**config.mk**
```make
export PLATFORM = ihp-sg13g2
export DESIGN_NAME = matrix_input_assembler_flat
export DESIGN_NICKNAME = d
export VERILOG_FILES = /design/src/rtl/matrix_input_assembler_pkg.sv /design/src/rtl/matrix_input_assembler_if.sv /design/src/rtl/matrix_input_timeout.sv /design/src/rtl/matrix_input_assembler.sv /design/src/flat_wrapper.sv
export SDC_FILE = /design/constraint.sdc
export NUM_CORES = 1
export LEC_CHECK = 0
export BUFFER_PORTS_ARGS = -buffer_cell sg13g2_buf_2
export CAP_MARGIN = 0
export CORE_UTILIZATION = 55
export CTS_CLUSTER_SIZE = 6
export DETAILED_ROUTE_END_ITERATION = 7
export PLACE_DENSITY = 0.89
export SETUP_SLACK_MARGIN = 0.1
export SYNTH_ARGS = -nofsm -noshare
export SYNTH_HDL_FRONTEND = slang
export SYNTH_SLANG_ARGS = --single-unit
```
**constraint.sdc**
```tcl
create_clock -name clk -period 2.1 [get_ports clk]
set_input_delay 0.315 -clock clk [delete_from_list [all_inputs] [get_ports clk]]
set_output_delay 0.315 -clock clk [all_outputs]
set_load 0.05 [all_outputs]
```
**src/rtl/matrix_input_assembler_pkg.sv**
```systemverilog
// Shared constants, FSM state encoding and error codes for the matrix input assembler.
package matrix_pkg;

  localparam int MAX_DIM    = 5;
  localparam int MAX_ELEM   = 25;
  localparam int ELEM_WIDTH = 8;
  localparam int MAT_BUS_W  = MAX_ELEM * ELEM_WIDTH;

  typedef enum logic [1:0] {
    IDLE     = 2'd0,
    GET_Y    = 2'd1,
    GET_ELEM = 2'd2,
    COMMIT   = 2'd3
  } state_t;

  localparam logic [1:0] ERR_NONE    = 2'd0;
  localparam logic [1:0] ERR_DIM     = 2'd1;
  localparam logic [1:0] ERR_VAL     = 2'd2;
  localparam logic [1:0] ERR_TIMEOUT = 2'd3;

  function automatic logic dim_ok(input logic [7:0] d);
    return (d != 8'd0) && (d <= 8'(MAX_DIM));
  endfunction

endpackage

```
**src/rtl/matrix_input_assembler_if.sv**
```systemverilog
// Byte-stream input handshake plus store-write and status outputs of the assembler.
interface matrix_input_assembler_if;
  import matrix_pkg::*;

  logic                 in_valid;
  logic [7:0]           in_data;
  logic                 in_ready;
  logic                 abort;
  logic                 wr_en;
  logic [7:0]           dim_x;
  logic [7:0]           dim_y;
  logic [MAT_BUS_W-1:0] wr_data;
  logic                 busy;
  logic                 err;
  logic [1:0]           err_code;

  modport slave (
    input  in_valid, in_data, abort,
    output in_ready, wr_en, dim_x, dim_y, wr_data, busy, err, err_code
  );

  modport master (
    output in_valid, in_data, abort,
    input  in_ready, wr_en, dim_x, dim_y, wr_data, busy, err, err_code
  );

endinterface

```
**src/rtl/matrix_input_timeout.sv**
```systemverilog
// Inter-byte watchdog: down-counter reloaded on clear or when disabled, expires at terminal count.
module matrix_input_timeout #(
  parameter int unsigned LIMIT = 50000000
) (
  input  logic clk,
  input  logic rst_n,
  input  logic en,
  input  logic clr,
  output logic expire
);

  logic [31:0] cnt;

  // A clear in the terminal cycle wins, so a late byte is never flagged.
  assign expire = (LIMIT != 0) && en && !clr && (cnt == 32'd1);

  always_ff @(posedge clk or negedge rst_n) begin
    if (!rst_n) begin
      cnt <= '0;
    end else if (!en || clr) begin
      cnt <= LIMIT;
    end else if (cnt != 32'd0) begin
      cnt <= cnt - 32'd1;
    end
  end

endmodule

```
**src/rtl/matrix_input_assembler.sv**
```systemverilog
// Parses a dimX/dimY header and dimX*dimY row-major bytes, then strobes one packed matrix to the store.
//   state    | meaning
//   IDLE     | waiting for dimX byte
//   GET_Y    | waiting for dimY byte
//   GET_ELEM | collecting elements into the working buffer
//   COMMIT   | wr_en high, input stalled for one cycle
module matrix_input_assembler
  import matrix_pkg::*;
#(
  parameter int unsigned MAX_VAL     = 255,
  parameter int unsigned TIMEOUT_CYC = 50000000
) (
  input  logic                      clk,
  input  logic                      rst_n,
  matrix_input_assembler_if.slave   bus
);

  state_t               state;
  logic [7:0]           dx_q;
  logic [7:0]           dy_q;
  logic [4:0]           cnt_q;
  logic [4:0]           total_q;
  logic [MAT_BUS_W-1:0] elem_buf;
  logic [MAT_BUS_W-1:0] next_buf;
  logic [4:0]           total_w;
  logic                 fire;
  logic                 val_bad;
  logic                 tmo_en;
  logic                 expire;

  logic                 wr_en_q;
  logic [7:0]           dim_x_q;
  logic [7:0]           dim_y_q;
  logic [MAT_BUS_W-1:0] wr_data_q;
  logic                 err_q;
  logic [1:0]           err_code_q;

  assign fire    = bus.in_valid & bus.in_ready;
  assign val_bad = {24'd0, bus.in_data} > MAX_VAL;
  assign total_w = {2'b00, dx_q[2:0]} * {2'b00, bus.in_data[2:0]};
  assign tmo_en  = (state == GET_Y) || (state == GET_ELEM);

  always_comb begin
    next_buf = elem_buf;
    next_buf[cnt_q*ELEM_WIDTH +: ELEM_WIDTH] = bus.in_data;
  end

  matrix_input_timeout #(.LIMIT(TIMEOUT_CYC)) u_timeout (
    .clk    (clk),
    .rst_n  (rst_n),
    .en     (tmo_en),
    .clr    (fire | bus.abort),
    .expire (expire)
  );

  always_ff @(posedge clk or negedge rst_n) begin
    if (!rst_n) begin
      state      <= IDLE;
      dx_q       <= '0;
      dy_q       <= '0;
      cnt_q      <= '0;
      total_q    <= '0;
      elem_buf   <= '0;
      wr_en_q    <= 1'b0;
      dim_x_q    <= '0;
      dim_y_q    <= '0;
      wr_data_q  <= '0;
      err_q      <= 1'b0;
      err_code_q <= ERR_NONE;
    end else begin
      wr_en_q <= 1'b0;
      err_q   <= 1'b0;
      case (state)
        IDLE: begin
          if (fire) begin
            dx_q     <= bus.in_data;
            elem_buf <= '0;
            state    <= GET_Y;
          end
        end
        GET_Y: begin
          if (bus.abort) begin
            state <= IDLE;
          end else if (fire) begin
            dy_q <= bus.in_data;
            if (!dim_ok(dx_q) || !dim_ok(bus.in_data)) begin
              err_q      <= 1'b1;
              err_code_q <= ERR_DIM;
              state      <= IDLE;
            end else begin
              cnt_q   <= '0;
              total_q <= total_w;
              state   <= GET_ELEM;
            end
          end else if (expire) begin
            err_q      <= 1'b1;
            err_code_q <= ERR_TIMEOUT;
            state      <= IDLE;
          end
        end
        GET_ELEM: begin
          if (bus.abort) begin
            state <= IDLE;
          end else if (fire) begin
            if (val_bad) begin
              err_q      <= 1'b1;
              err_code_q <= ERR_VAL;
              state      <= IDLE;
            end else begin
              elem_buf <= next_buf;
              cnt_q    <= cnt_q + 5'd1;
              // Outputs load on the last fire so wr_en is visible during COMMIT.
              if (cnt_q == total_q - 5'd1) begin
                wr_en_q   <= 1'b1;
                dim_x_q   <= dx_q;
                dim_y_q   <= dy_q;
                wr_data_q <= next_buf;
                state     <= COMMIT;
              end
            end
          end else if (expire) begin
            err_q      <= 1'b1;
            err_code_q <= ERR_TIMEOUT;
            state      <= IDLE;
          end
        end
        COMMIT:  state <= IDLE;
        default: state <= IDLE;
      endcase
    end
  end

  assign bus.in_ready = (state != COMMIT);
  assign bus.busy     = (state != IDLE);
  assign bus.wr_en    = wr_en_q;
  assign bus.dim_x    = dim_x_q;
  assign bus.dim_y    = dim_y_q;
  assign bus.wr_data  = wr_data_q;
  assign bus.err      = err_q;
  assign bus.err_code = err_code_q;

endmodule

```
**src/flat_wrapper.sv**
```systemverilog
// flat-port wrapper written by rule: the top's interface ports become plain ports
module matrix_input_assembler_flat import matrix_pkg::*;
#(
  parameter int unsigned MAX_VAL     = 255,
  parameter int unsigned TIMEOUT_CYC = 50000000
)
  (clk, rst_n, bus_in_valid, bus_in_data, bus_abort, bus_in_ready, bus_wr_en, bus_dim_x, bus_dim_y, bus_wr_data, bus_busy, bus_err, bus_err_code);
  matrix_input_assembler_if bus_i ();
  input  logic clk;
  input  logic rst_n;
  input wire logic [$bits(bus_i.in_valid)-1:0] bus_in_valid;
  input wire logic [$bits(bus_i.in_data)-1:0] bus_in_data;
  input wire logic [$bits(bus_i.abort)-1:0] bus_abort;
  output wire logic [$bits(bus_i.in_ready)-1:0] bus_in_ready;
  output wire logic [$bits(bus_i.wr_en)-1:0] bus_wr_en;
  output wire logic [$bits(bus_i.dim_x)-1:0] bus_dim_x;
  output wire logic [$bits(bus_i.dim_y)-1:0] bus_dim_y;
  output wire logic [$bits(bus_i.wr_data)-1:0] bus_wr_data;
  output wire logic [$bits(bus_i.busy)-1:0] bus_busy;
  output wire logic [$bits(bus_i.err)-1:0] bus_err;
  output wire logic [$bits(bus_i.err_code)-1:0] bus_err_code;
  assign bus_i.in_valid = bus_in_valid;
  assign bus_i.in_data = bus_in_data;
  assign bus_i.abort = bus_abort;
  assign bus_in_ready = bus_i.in_ready;
  assign bus_wr_en = bus_i.wr_en;
  assign bus_dim_x = bus_i.dim_x;
  assign bus_dim_y = bus_i.dim_y;
  assign bus_wr_data = bus_i.wr_data;
  assign bus_busy = bus_i.busy;
  assign bus_err = bus_i.err;
  assign bus_err_code = bus_i.err_code;
  matrix_input_assembler #(.MAX_VAL(MAX_VAL), .TIMEOUT_CYC(TIMEOUT_CYC)) u_core (.clk(clk), .rst_n(rst_n), .bus(bus_i));
endmodule
```
**ihp-sg13g2_excerpts/config.mk**
```make
# Excerpt of ihp-sg13g2/config.mk
# A value set with ?= is a default, which the design's own settings replace.
export DONT_USE_CELLS += \
sg13g2_lgcp_1 \
sg13g2_sighold \
sg13g2_slgcp_1 \
sg13g2_dfrbp_2
export IO_PLACER_V ?= Metal2
export IO_PLACER_H ?= Metal3
export MIN_ROUTING_LAYER    ?= Metal2
export MAX_ROUTING_LAYER    ?= Metal5
```
**ihp-sg13g2_excerpts/tech.lef**
```lef
# Excerpt of ihp-sg13g2/lef/sg13g2_tech.lef
LAYER Metal1
  TYPE ROUTING ;
  DIRECTION HORIZONTAL ;
  PITCH 0.42 ;
  WIDTH 0.16 ;
END Metal1
LAYER Metal2
  TYPE ROUTING ;
  DIRECTION VERTICAL ;
  PITCH 0.48 ;
  WIDTH 0.20 ;
END Metal2
LAYER Metal3
  TYPE ROUTING ;
  DIRECTION HORIZONTAL ;
  PITCH 0.42 ;
  WIDTH 0.20 ;
END Metal3
LAYER Metal4
  TYPE ROUTING ;
  DIRECTION VERTICAL ;
  PITCH 0.48 ;
  WIDTH 0.20 ;
END Metal4
LAYER Metal5
  TYPE ROUTING ;
  DIRECTION HORIZONTAL ;
  PITCH 0.42 ;
  WIDTH 0.20 ;
END Metal5
# Excerpt of ihp-sg13g2/lef/sg13g2_stdcell.lef
SITE CoreSite
  CLASS CORE ;
  SIZE 0.48 BY 3.78 ;
END CoreSite
```
**ihp-sg13g2_excerpts/setRC.tcl**
```tcl
# Excerpt of ihp-sg13g2/setRC.tcl
# Resistance in kohm and capacitance in pF, per um of wire. Final timing uses extracted values instead.
set_layer_rc -layer Metal2 -resistance 2.53519E-03 -capacitance 1.69121E-04
set_layer_rc -layer Metal3 -resistance 1.54329E-03 -capacitance 1.82832E-04
set_layer_rc -layer Metal4 -resistance 6.31424E-04 -capacitance 1.66454E-04
set_layer_rc -layer Metal5 -resistance 6.84051E-04 -capacitance 8.57431E-05
set_wire_rc -signal -resistance 2.07259E-03 -capacitance 1.73072E-04
set_wire_rc -clock -resistance 2.48603E-03 -capacitance 1.44812E-04
```
**ihp-sg13g2_excerpts/cells.lib**
```liberty
/* Parts of the Liberty data used for synthesis and timing (excerpt, values as in the source). It
   holds, for a selection of cell families, the type with the most instances after synthesis of run
   1. Some cells of the worst setup path after layout of run 1 are included. Some of that path's
   arcs have their delay table, with only the index points near the path's slews and loads. Further
   tables are examples, with their first few index points only. Everything else is left out. */
/* ihp-sg13g2/lib/sg13g2_stdcell_typ_1p20V_25C.lib */
library (sg13g2_stdcell_typ_1p20V_25C) {
  delay_model : table_lookup;
  capacitive_load_unit (1,pf);
  leakage_power_unit : "1pW";
  time_unit : "1ns";
  voltage_unit : "1V";
  input_threshold_pct_fall : 50;
  input_threshold_pct_rise : 50;
  nom_temperature : 25;
  nom_voltage : 1.2;
  output_threshold_pct_fall : 50;
  output_threshold_pct_rise : 50;
  slew_lower_threshold_pct_fall : 20;
  slew_lower_threshold_pct_rise : 20;
  slew_upper_threshold_pct_fall : 80;
  slew_upper_threshold_pct_rise : 80;
  operating_conditions (sg13g2_stdcell_typ_1p20V_25C) {
    process : 1;
    temperature : 25;
    voltage : 1.2;
  }
  power_lut_template (POWER_7x7ds1) {
    variable_1 : input_transition_time;
    variable_2 : total_output_net_capacitance;
  }
  lu_table_template (TIMING_DELAY_7x7ds1) {
    variable_1 : input_net_transition;
    variable_2 : total_output_net_capacitance;
  }
  power_lut_template (passive_POWER_7x1ds1) {
    variable_1 : input_transition_time;
  }
  cell (sg13g2_and2_1) {
    area : 9.072;
    pin (X) {
      direction : "output";
      function : "(A*B)";
      timing () {
        related_pin : "A";
        timing_sense : positive_unate;
        timing_type : combinational;
        cell_rise (TIMING_DELAY_7x7ds1) {
          index_1 ("0.0186, 0.0966, 0.174");
          index_2 ("0.0234, 0.039, 0.0648");
          values ( \
            "0.135082, 0.178785, 0.250414", \
            "0.168245, 0.211872, 0.283658", \
            "0.190195, 0.234048, 0.305842" \
          );
        }
      }
    }
    pin (A) {
      direction : "input";
      capacitance : 0.00254256;
    }
    pin (B) {
      direction : "input";
      capacitance : 0.00253612;
    }
  }
  cell (sg13g2_buf_1) {
    area : 7.2576;
    pin (X) {
      direction : "output";
      function : "A";
      timing () {
        related_pin : "A";
        timing_sense : positive_unate;
        timing_type : combinational;
        cell_fall (TIMING_DELAY_7x7ds1) {
          index_1 ("0.3294, 0.6408");
          index_2 ("0.0234, 0.039, 0.0648");
          values ( \
            "0.194589, 0.229552, 0.287209", \
            "0.237272, 0.27227, 0.32979" \
          );
        }
      }
    }
    pin (A) {
      direction : "input";
      capacitance : 0.00226339;
    }
  }
  cell (sg13g2_buf_2) {
    area : 9.072;
    cell_leakage_power : 181.545;
    pin (X) {
      direction : "output";
      function : "A";
    }
    pin (A) {
      direction : "input";
      capacitance : 0.00261926;
    }
  }
  cell (sg13g2_dfrbpq_1) {
    area : 48.9888;
    cell_leakage_power : 510.516;
    pin (Q) {
      direction : "output";
      function : "IQ";
      timing () {
        related_pin : "CLK";
        timing_sense : non_unate;
        timing_type : rising_edge;
        cell_rise (TIMING_DELAY_7x7ds1) {
          index_1 ("0.0186, 0.0966, 0.174");
          index_2 ("0.001, 0.0234, 0.039");
          values ( \
            "0.156312, 0.221556, 0.264872", \
            "0.193883, 0.259702, 0.303134", \
            "0.219552, 0.28525, 0.328671" \
          );
        }
      }
    }
    pin (CLK) {
      direction : "input";
      capacitance : 0.00276968;
      internal_power () {
        rise_power (passive_POWER_7x1ds1) {
          index_1 ("0.0186, 0.0966, 0.174");
          values ( \
            "0.0110468, 0.0106605, 0.0106869" \
          );
        }
      }
    }
    pin (D) {
      direction : "input";
      capacitance : 0.00141962;
    }
    pin (RESET_B) {
      direction : "input";
      capacitance : 0.00508666;
    }
    ff (IQ,IQN) {
      clear : "RESET_B'";
      clocked_on : "CLK";
      next_state : "D";
    }
  }
  cell (sg13g2_mux2_1) {
    area : 18.144;
    cell_leakage_power : 246.339;
    pin (X) {
      direction : "output";
      function : "(!S*A0)+(S*A1)";
      timing () {
        related_pin : "A1";
        timing_sense : positive_unate;
        timing_type : combinational;
        cell_rise (TIMING_DELAY_7x7ds1) {
          index_1 ("0.0186, 0.0966, 0.174");
          index_2 ("0.001, 0.0234, 0.039");
          values ( \
            "0.0739772, 0.147182, 0.190821", \
            "0.10688, 0.181721, 0.225516", \
            "0.128941, 0.206308, 0.25024" \
          );
        }
      }
      internal_power () {
        related_pin : "S";
        rise_power (POWER_7x7ds1) {
          index_1 ("0.0186, 0.0966");
          index_2 ("0.001, 0.0234");
          values ( \
            "0.00907677, 0.00945737", \
            "0.00898543, 0.00934673" \
          );
        }
      }
    }
    pin (A0) {
      direction : "input";
      capacitance : 0.00278055;
    }
    pin (A1) {
      direction : "input";
      capacitance : 0.00288461;
    }
    pin (S) {
      direction : "input";
      capacitance : 0.00505031;
    }
  }
  cell (sg13g2_nand2_1) {
    area : 7.2576;
    cell_leakage_power : 81.2456;
    pin (Y) {
      direction : "output";
      function : "!(A*B)";
    }
    pin (A) {
      direction : "input";
      capacitance : 0.00288593;
    }
    pin (B) {
      direction : "input";
      capacitance : 0.00297812;
    }
  }
  cell (sg13g2_nand3_1) {
    area : 9.072;
    pin (Y) {
      direction : "output";
      function : "!(A*B*C)";
      timing () {
        related_pin : "B";
        timing_sense : negative_unate;
        timing_type : combinational;
        cell_fall (TIMING_DELAY_7x7ds1) {
          index_1 ("0.0186, 0.0966, 0.174, 0.3294");
          index_2 ("0.0234, 0.039, 0.0648");
          values ( \
            "0.188643, 0.281644, 0.435409", \
            "0.223065, 0.316535, 0.470481", \
            "0.254611, 0.349713, 0.504202", \
            "0.308527, 0.411013, 0.569884" \
          );
        }
      }
    }
    pin (A) {
      direction : "input";
      capacitance : 0.00287977;
    }
    pin (B) {
      direction : "input";
      capacitance : 0.00300949;
    }
    pin (C) {
      direction : "input";
      capacitance : 0.00297917;
    }
  }
  cell (sg13g2_o21ai_1) {
    area : 9.072;
    cell_leakage_power : 126.64;
    pin (Y) {
      direction : "output";
      function : "!((A1+A2)*B1)";
      timing () {
        related_pin : "A2";
        timing_sense : negative_unate;
        timing_type : combinational;
        cell_rise (TIMING_DELAY_7x7ds1) {
          index_1 ("0.0966, 0.174, 0.3294");
          index_2 ("0.001, 0.0234, 0.039");
          values ( \
            "0.0878974, 0.251992, 0.359716", \
            "0.108542, 0.286795, 0.394957", \
            "0.138326, 0.351492, 0.466028" \
          );
        }
      }
    }
    pin (A1) {
      direction : "input";
      capacitance : 0.00337155;
    }
    pin (A2) {
      direction : "input";
      capacitance : 0.0033406;
    }
    pin (B1) {
      direction : "input";
      capacitance : 0.00320963;
    }
  }
}
```
# Word level (Yosys, flattened, before mapping)
# Index checks and enable logic that the tools add are counted.
[classes]
n_addsub = 4
mul = 1
order_cmp = 2
eq_ne = 15
shift = 2
mux = 40
bitwise = 4
n_reduce_logical = 27
[op_table]
columns = ["cell", "n"]
rows = [
  ["$mux 200", 3],
  ["$pmux 200 s2", 1],
  ["$bwmux 200", 1],
  ["$shift 8x34->200 const A", 1],
  ["$shiftx 8x34->200", 1],
  ["$mux 32", 2],
  ["$neg 8->34", 1],
  ["$eq 32x1->1 const B", 1],
  ["$reduce_bool 32->1", 1],
  ["$sub 32x1->32 const B", 1],
  ["$mux 2", 14],
  ["$mux 5", 5],
  ["$le 8x3->1 const B", 2],
  ["$reduce_bool 8->1", 2],
  ["$reduce_and 4->1", 3],
  ["$mux 1", 10],
  ["$ne 2x2->1 const B", 5],
  ["$pmux 5 s2", 1],
  ["$pmux 2 s4", 1],
  ["$reduce_bool 2->1", 4],
  ["$ne 2x1->1 const B", 3],
  ["$reduce_and 6->1", 1],
  ["$add 5x1->5 const B", 1],
  ["$eq 5x5->1", 1],
  ["18 further kinds", 29],
]
[word_totals]
register_bits = 480
inputBits = 12
out_inout_bits = 222
elab_cells = 108

# Logic depth before layout (Yosys ltp)
# Gate-level depths: netlist of run 1.
[depth]
depth_word = 10
depth_mapped = 11
ltp_nobuf = 5

# Modules after synthesis
# A second synthesis of run 1 with hierarchy kept.
[hier_totals]
cells_unflattened = 2072
hier_area_um2 = 41738.5
[modules_own_cells]
columns = ["module", "n_inst", "cells_per_inst", "area_each_um2", "seq_area_each_um2"]
rows = [
  ["matrix_input_assembler", 1, 1901, 38679.4, 21947.0],
  ["matrix_input_timeout", 1, 171, 3059.1, 1567.6],
]

# Least setup slack after synthesis of run 1
# OpenSTA, ideal clock, no wires.
[synth_path]
kind = "register to register"
startpoint = "reg u_core.u_timeout.cnt[16]"
endpoint = "reg u_core.u_timeout.cnt[12]"
arrival_time_ns = 1.226
t_required_ns = 1.981
path_slack_ns = 0.756
stages_incl_launch_ff = 10
path_buffers = 4
path_cell_list = "dfrbpq_1 buf_8 or3_1 buf_4 or4_1 buf_4 nor4_2 buf_8 o21ai_1 a21o_1"
[synth_via]
elab_chain_cells = 2
[synth_rtl]
columns = ["element", "line", "rtl"]
rows = [
  ["start, declared", "matrix_input_timeout.sv:12", "logic [31:0] cnt;"],
  ["start signal, assigned", "matrix_input_timeout.sv:23", "cnt <= cnt - 32'd1;"],
  ["$reduce_bool 32->1", "matrix_input_timeout.sv:22", "end else if (cnt != 32'd0) begin"],
  ["$reduce_bool 2->1 (no line)", "n/a", ""],
]
# No other way between the ends.
# A chain may end at the register's enable or synchronous reset.

# Worst setup path after layout of run 1
[layout_path]
startpoint = "reg u_core.cnt_q[0]"
endpoint = "reg u_core.wr_data_q[159], in the netlist u_core.bus.wr_data[159]"
[layout_via]
elab_chain_cells = 3
elab_cells_between_ends = 6
cone_classes = "add/sub (1); eq/ne (1); shift (2); mux (1); reduce/logical (1)"
[layout_rtl]
columns = ["element", "line", "rtl"]
rows = [
  ["start, declared", "matrix_input_assembler.sv:21", "logic [4:0] cnt_q;"],
  ["start signal, assigned", "matrix_input_assembler.sv:111", "cnt_q <= cnt_q + 5'd1;"],
  ["$neg 8->34", "matrix_input_assembler.sv:45", "next_buf[cnt_q*ELEM_WIDTH +: ELEM_WIDTH] = bus.in_data;"],
  ["$shiftx 8x34->200 / $shift 8x34->200 (equally long branches)", "matrix_input_assembler.sv:45", ""],
  ["$bwmux 200", "matrix_input_assembler.sv:45", ""],
  ["end signal, assigned", "matrix_input_assembler.sv:117", "wr_data_q <= next_buf;"],
  ["end, declared", "matrix_input_assembler.sv:34", "logic [MAT_BUS_W-1:0] wr_data_q;"],
]
# Parallel ways exist; a longest one is shown, timed or not.

# Use of the excerpt's cells after synthesis of run 1
[synth_cell_usage]
columns = ["lib_cell", "n", "total_area_um2"]
rows = [
  ["dfrbpq_1", 480, 23514.6],
  ["o21ai_1", 349, 3166.1],
  ["nand2_1", 345, 2503.9],
  ["mux2_1", 300, 5443.2],
  ["buf_2", 108, 979.8],
  ["buf_1", 72, 522.5],
  ["nand3_1", 35, 317.5],
  ["and2_1", 28, 254.0],
  ["types not in the excerpt (27)", 398, 4976.6],
  ["all cells", 2115, 41678.2],
]

# Worst setup path after layout of run 1, arc by arc
# With extracted wires. A load is pins plus wire; the timer also models wire resistance, so a delay can differ from the table's value at that load.
[layout_path_start]
kind = "register to register"
launch_clk_at_ns = 0.4023
[layout_path_arcs]
columns = ["lib_cell", "pins", "edges", "input_wire_delay_ns", "input_transition_ns", "load_pF", "arc_delay_ns"]
rows = [
  ["dfrbpq_1", "CLK -> Q", "rise -> rise", 0.0000, 0.0226, 0.0189, 0.2102],
  ["buf_1", "A -> X", "rise -> rise", 0.0002, 0.0842, 0.0281, 0.1569],
  ["buf_1", "A -> X", "rise -> rise", 0.0002, 0.1206, 0.0218, 0.1511],
  ["and2_1", "A -> X", "rise -> rise", 0.0001, 0.0968, 0.0253, 0.1735],
  ["buf_1", "A -> X", "rise -> rise", 0.0002, 0.1114, 0.0298, 0.1710],
  ["nand3_1", "B -> Y", "rise -> fall", 0.0002, 0.1275, 0.0477, 0.3804],
  ["buf_1", "A -> X", "fall -> fall", 0.0019, 0.4176, 0.0378, 0.2387],
  ["o21ai_1", "A2 -> Y", "fall -> rise", 0.0002, 0.1250, 0.0119, 0.1777],
  ["mux2_1", "A1 -> X", "rise -> rise", 0.0002, 0.1567, 0.0042, 0.1349],
]
[layout_path_end]
arrival_time_ns = 2.1999
t_required_ns = 2.3858
path_slack_ns = 0.1859

==> flow_summary.yaml, run 1 <==
cells_and_area:
  nNetsFinal: 2505
  num-fill-cells: 3211
  layout-drive-gt1-share: 0.162
  syn2layout_area_growth_pct: 13.4
  layout_commonest_cell: "dfrbpq_1"
  finalInstanceArea_um2: 47300
  n_antenna_cell: 0
  mostFrequentLayoutCells: "dfrbpq_1, o21ai_1, nand2_1, mux2_1, buf_2"
  finalNonFillerCells: 2491
worst_setup_path:
  path_class: "flip-flop to flip-flop"
  critPathRequiredTime_ns: 2.39
  critical_path_peak_fanout: 8
  cp-start-kind: "flip-flop"
  end_kind: "flip-flop"
  cp.arrival_ns: 2.20
clocking:
  clk_latency_ns: 0.41
  ctsHoldBuffers: 0
  cts_sinks: 480
  cts_root_buf: "buf_8"
  clockBufferDepth: 3
  htree_levels: 4
  cts_buffers: 97
  cts_tree: "built"
  clk_pin_slew_ns: 0.02
routing:
  num_vias: 18300
  ant_nets: 0
  wl_per_cell_um: 37.7
  metal4_length_um: 8210
  wl_metal2_um: 46300
  drc: 0
  vias_per_cell: 7.35
  drt_wl_total_um: 94000
  wl_metal3_um: 39100
  drtPass1Iterations: 5
  drt-initial-drc-count: 1882
synth:
  synth_comb_area_leader: "multiplexers"
  yosys.area.top_type: "dfrbpq_1"
  synth_top_area_share: 0.564
  syn_avg_cell_area_um2: 19.7
  syn_nets: 2127
  synth_seq_cells: 480
  yosysSeqAreaShare: 0.564
  ys_warn_count: 1
  yosys.area_share.simple: 0.117
  synth-xor-area-share: 0.00313
  synthMuxAreaShare: 0.131
  synthCells: 2115
  dominantRegCellSynth: "dfrbpq_1"
  synth_compound_area_frac: 0.0971
  syn_area_um2: 41700
  synthTopCellsByArea: "dfrbpq_1, mux2_1, o21ai_1, nand2_1, buf_16"
  yosysUniqueCellTypes: 35
timing:
  maxSlewViolCount: 0
  rsz0062_at_grt: "yes"
  setup_violations: 0
  tightest_slew_ns: 0.550
  tns_ns: 0
  drv_fanout: 1
  finalClockSkew_ns: 0.0133
  slew_headroom: 0.781
  hold_violations: 0
  fin_crit_sh: 0.911
  fmax_mhz: 522
  finalCriticalPeriod_ns: 1.91
outcome:
  violations: "max-fanout violations"
  outcome: "finished with violations"
floorplan:
  die-area_um2: 96300
  rows: 72
  start_util: 0.558
  core_um2: 74700
  n_tap_cell: 0
  die_h_um: 310
  die_w_um: 310
  ios: 234
global_route:
  grt_pass1_wl_um: 141000
  track_usage: 0.124
  grt_overflow: 0
  grt_pass1_vias: 17900
  grt_start_max_net_pins: 17
  antenna_found_initial: 0
placement:
  dp_hpwl_um: 66600
  numPlacedInstances: 2388
  place_area_um2: 42800
  place.port_buffers: 233
  finalWeightedCongestion: 0.532
hold_path:
  hp-class: "input pin to flip-flop"
job:
  maxCapViolCount: 0
pwr:
  ir_drop_v: 0.0122
  p_leak_uw: 2.14
  p_per_area_nw_per_um2: 484
-- path summary, 6_finish.rpt --
check                           depth (start not counted)                 start  slack (ns)                 endpoint
worst min register to register                          2  u_core.elem_buf[181]        0.28     u_core.elem_buf[181]
max in group asynchronous                               4                 rst_n        1.14     u_core.elem_buf[129]
worst max register to register                          8       u_core.cnt_q[0]        0.19  u_core.bus.wr_data[159]
worst max-delay path                                    8       u_core.cnt_q[0]        0.19  u_core.bus.wr_data[159]
worst min-delay path                                    2        bus_in_data[7]        0.18           u_core.dx_q[7]
min in group asynchronous                               1                 rst_n        0.21  u_core.bus.wr_data[113]
-- final cells by class --
cell class              instances  area (um2)  area share
clock buffers                  97        4380      0.0927
inverters                      61         332     0.00703
multi-input cells            1324       14500       0.307
flip-flops and latches        480       23500       0.498
repair buffers                529        4510      0.0955
-- synth_stat cells (10+ instances only) --
| library cell | instances |
|---|---|
| nand3_1 | 35 |
| nor2_1 | 32 |
| dfrbpq_1 | 480 |
| o21ai_1 | 349 |
| nand2b_1 | 14 |
| buf_8 | 10 |
| buf_2 | 108 |
| a21oi_1 | 17 |
| nor2b_1 | 10 |
| buf_16 | 23 |
| nand4_1 | 10 |
| a22oi_1 | 57 |
| buf_1 | 72 |
| nor4_1 | 10 |
| nand2_1 | 345 |
| nor3_1 | 24 |
| inv_1 | 61 |
| buf_4 | 37 |
| and2_1 | 28 |
| mux2_1 | 300 |
| or2_1 | 31 |
-- where the power goes --
| part | switching [uW] | total [uW] | internal (uW) |
|---|---|---|---|
| Clock | 3050 | 9720 | 6660 |
| Sequential | 55.2 | 12500 | 12500 |
| Combinational | 479 | 657 | 177 |
-- repair_timing --
item,CTS,global route
resized for setup,0,6
endpoints found under the hold margin,0,0
setup buffers,0,6
endpoints found under the setup margin,0,49
-- state kept, by name (all words and copies together), names as in the netlist --
register,flops
u_core.bus.wr_data,200
u_core.elem_buf,200
u_core.u_timeout.cnt,32
u_core.bus.dim_x,8
u_core.bus.dim_y,8
u_core.dx_q,8
u_core.dy_q,8
u_core.cnt_q,5
u_core.total_q,5
u_core.bus.err_code,2
u_core.state,2
u_core.bus.err,1
u_core.bus.wr_en,1
-- cell families after synthesis --
family                    Yosys count
muxes                             300
AOI/OAI and AO/OA                 431
xor gates and xnor gates            9
DFF                               480
buffers and inverters             311
and+or+nand+nor                   584
-- per-layer routing --
layer,up-vias,GRT usage,part of all wire
Metal3,1132,0.181,0.42
Metal2,8825,0.313,0.49
Metal4,36,0.0143,0.087
Metal5,-,0,0.0032
Metal1,8323,-,-
-- critical path: stages (launching register included) --
cell and delay (ns):
dfrbpq_1 0.21, buf_1 0.16, buf_1 0.15, and2_1 0.17, buf_1 0.17, nand3_1 0.38, buf_1 0.24, o21ai_1 0.18
mux2_1 0.13
-- stage by stage --
step	total power, uW	hold slack (ns)	util	worst slack, ns
3_3_place_gp	13200	0.259	0.572	0.262
3_5_place_dp	13200	0.276	0.572	0.217
6_report	22900	0.179	0.632	0.186
4_1_cts	22800	0.142	0.631	0.194
2_1_floorplan	12900	0.246	-	0.756
5_1_grt	23200	0.144	0.632	0.0912
Note: power is estimated with default switching activity, not from simulation.
==> run 2, diff against run 1 <==
- clock period: 2.1 -> 2.05 ns (I/O delays scaled with it)
==> flow_summary.yaml, run 2 (synthesis results as in run 1) <==
clocking:
  ctsHoldBuffers: 0
  cts_root_buf: "buf_8"
  clk_latency_ns: 0.41
  htree_levels: 4
  clk_pin_slew_ns: 0.02
  cts_sinks: 480
  cts_buffers: 97
  clockBufferDepth: 3
  cts_tree: "built"
cells_and_area:
  n_antenna_cell: 0
  layout-drive-gt1-share: 0.155
  layout_commonest_cell: "dfrbpq_1"
  fin_util: 0.632
  nNetsFinal: 2505
  mostFrequentLayoutCells: "dfrbpq_1, o21ai_1, nand2_1, mux2_1, buf_1"
  syn2layout_area_growth_pct: 13.4
global_route:
  grt_overflow: 0
  grt_pass1_wl_um: 141000
  grt_pass1_vias: 17700
  antenna_found_initial: 0
  grt_start_max_net_pins: 17
  track_usage: 0.124
worst_setup_path:
  end_kind: "flip-flop"
  ff2ff_path_depth: 7
  regToRegEndpoint: "u_core.elem_buf[174]"
  critPathRequiredTime_ns: 2.32
  critical_path_peak_fanout: 8
  rrSetupSlack_ns: 0.22
  cp.arrival_ns: 2.10
  regToRegStartpoint: "u_core.state[1]"
  cp-start-kind: "flip-flop"
  path_class: "flip-flop to flip-flop"
routing:
  num_vias: 18500
  drtPass1Iterations: 5
  wl_per_cell_um: 38.6
  ant_nets: 0
  vias_per_cell: 7.42
  drt-initial-drc-count: 1959
  drc: 0
  drt_wl_total_um: 96200
job:
  maxCapViolCount: 0
placement:
  place.port_buffers: 233
  dp_hpwl_um: 66600
  finalWeightedCongestion: 0.534
hold_path:
  hold_depth: 4
  min_to: "u_core.state[1]"
  hp-class: "input pin to flip-flop"
  hold_start: "bus_abort"
timing:
  fin_crit_sh: 0.894
  fmax_mhz: 546
  slew_headroom: 0.741
  maxSlewViolCount: 0
  tns_ns: 0
  tightest_slew_ns: 0.649
  finalCriticalPeriod_ns: 1.83
  finalClockSkew_ns: 0.0160
  hold_violations: 0
  drv_fanout: 1
  rsz0062_at_grt: "no"
  setup_violations: 0
floorplan:
  die_w_um: 310
  die-area_um2: 96300
  start_util: 0.558
  rows: 72
  n_tap_cell: 0
  ios: 234
  die_h_um: 310
  core_um2: 74700
outcome:
  violations: "max-fanout violations"
  outcome: "finished with violations"
pwr:
  p_leak_uw: 2.14
  ir_drop_v: 0.0118
  p_per_area_nw_per_um2: 496
==> run 2: timing repair <==
action	CTS	global route
setup buffers	0	7
gates resized for setup	0	1
setup endpoints to repair	0	12
==> run 2: layout make-up <==
class	instances	area [um2]
Fill cell	3164	27500
Sequential cell	480	23500
Multi-Input combinational cell	1324	14500
Timing Repair Buffer	529	4510
Clock buffer	97	4380
Inverter	61	332
==> run 2: critical path: stages (launching register included) <==
cell and delay, ns:
dfrbpq_1 0.29, nor2b_2 0.19, nand2_1 0.20, buf_1 0.17, buf_1 0.15, o21ai_1 0.44
nand2_1 0.19, o21ai_1 0.07
==> run 2: how the worst max path moves through the flow <==
stage / start / to / slack [ns] / cells after the start
6_report: u_core.state[1] / u_core.elem_buf[174] / 0.22 / 7
5_1_grt: u_core.cnt_q[1] / u_core.bus.dim_x[0] / 0.12 / 9
4_1_cts: u_core.state[1] / u_core.elem_buf[58] / 0.20 / 7
3_5_place_dp: bus_in_valid / u_core.bus.wr_data[130] / 0.22 / 9
3_3_place_gp: bus_in_valid / u_core.elem_buf[42] / 0.33 / 8
2_1_floorplan: u_core.u_timeout.cnt[16] / u_core.u_timeout.cnt[12] / 0.71 / 9
==> run 2: per-stage QoR <==
stage / setup WS, ns / hold WS [ns] / area (um2) / power (uW) / std cells
after floorplan: 0.706 / 0.246 / 41700 / 13300 / 2115
after global placement: 0.331 / 0.256 / 42800 / 13500 / 2385
after detailed placement: 0.216 / 0.267 / 42800 / 13500 / 2387
after CTS: 0.198 / 0.169 / 47200 / 23300 / 2484
after global routing: 0.122 / 0.196 / 47200 / 23800 / 2491
final: 0.218 / 0.199 / 47200 / 23400 / 2491
==> run 2: power breakdown <==
| group | switching [uW] | internal [uW] |
|---|---|---|
| logic | 494 | 178 |
| clock network | 3110 | 6820 |
| registers | 54.7 | 12800 |
==> run 2: metal layers <==
metal   up-vias  wire length [um]  global-route usage
Metal1     8314                 -                   -
Metal4       16              8540              0.0110
Metal5        -                86                   0
Metal2     8959             47800               0.321
Metal3     1186             39700               0.181
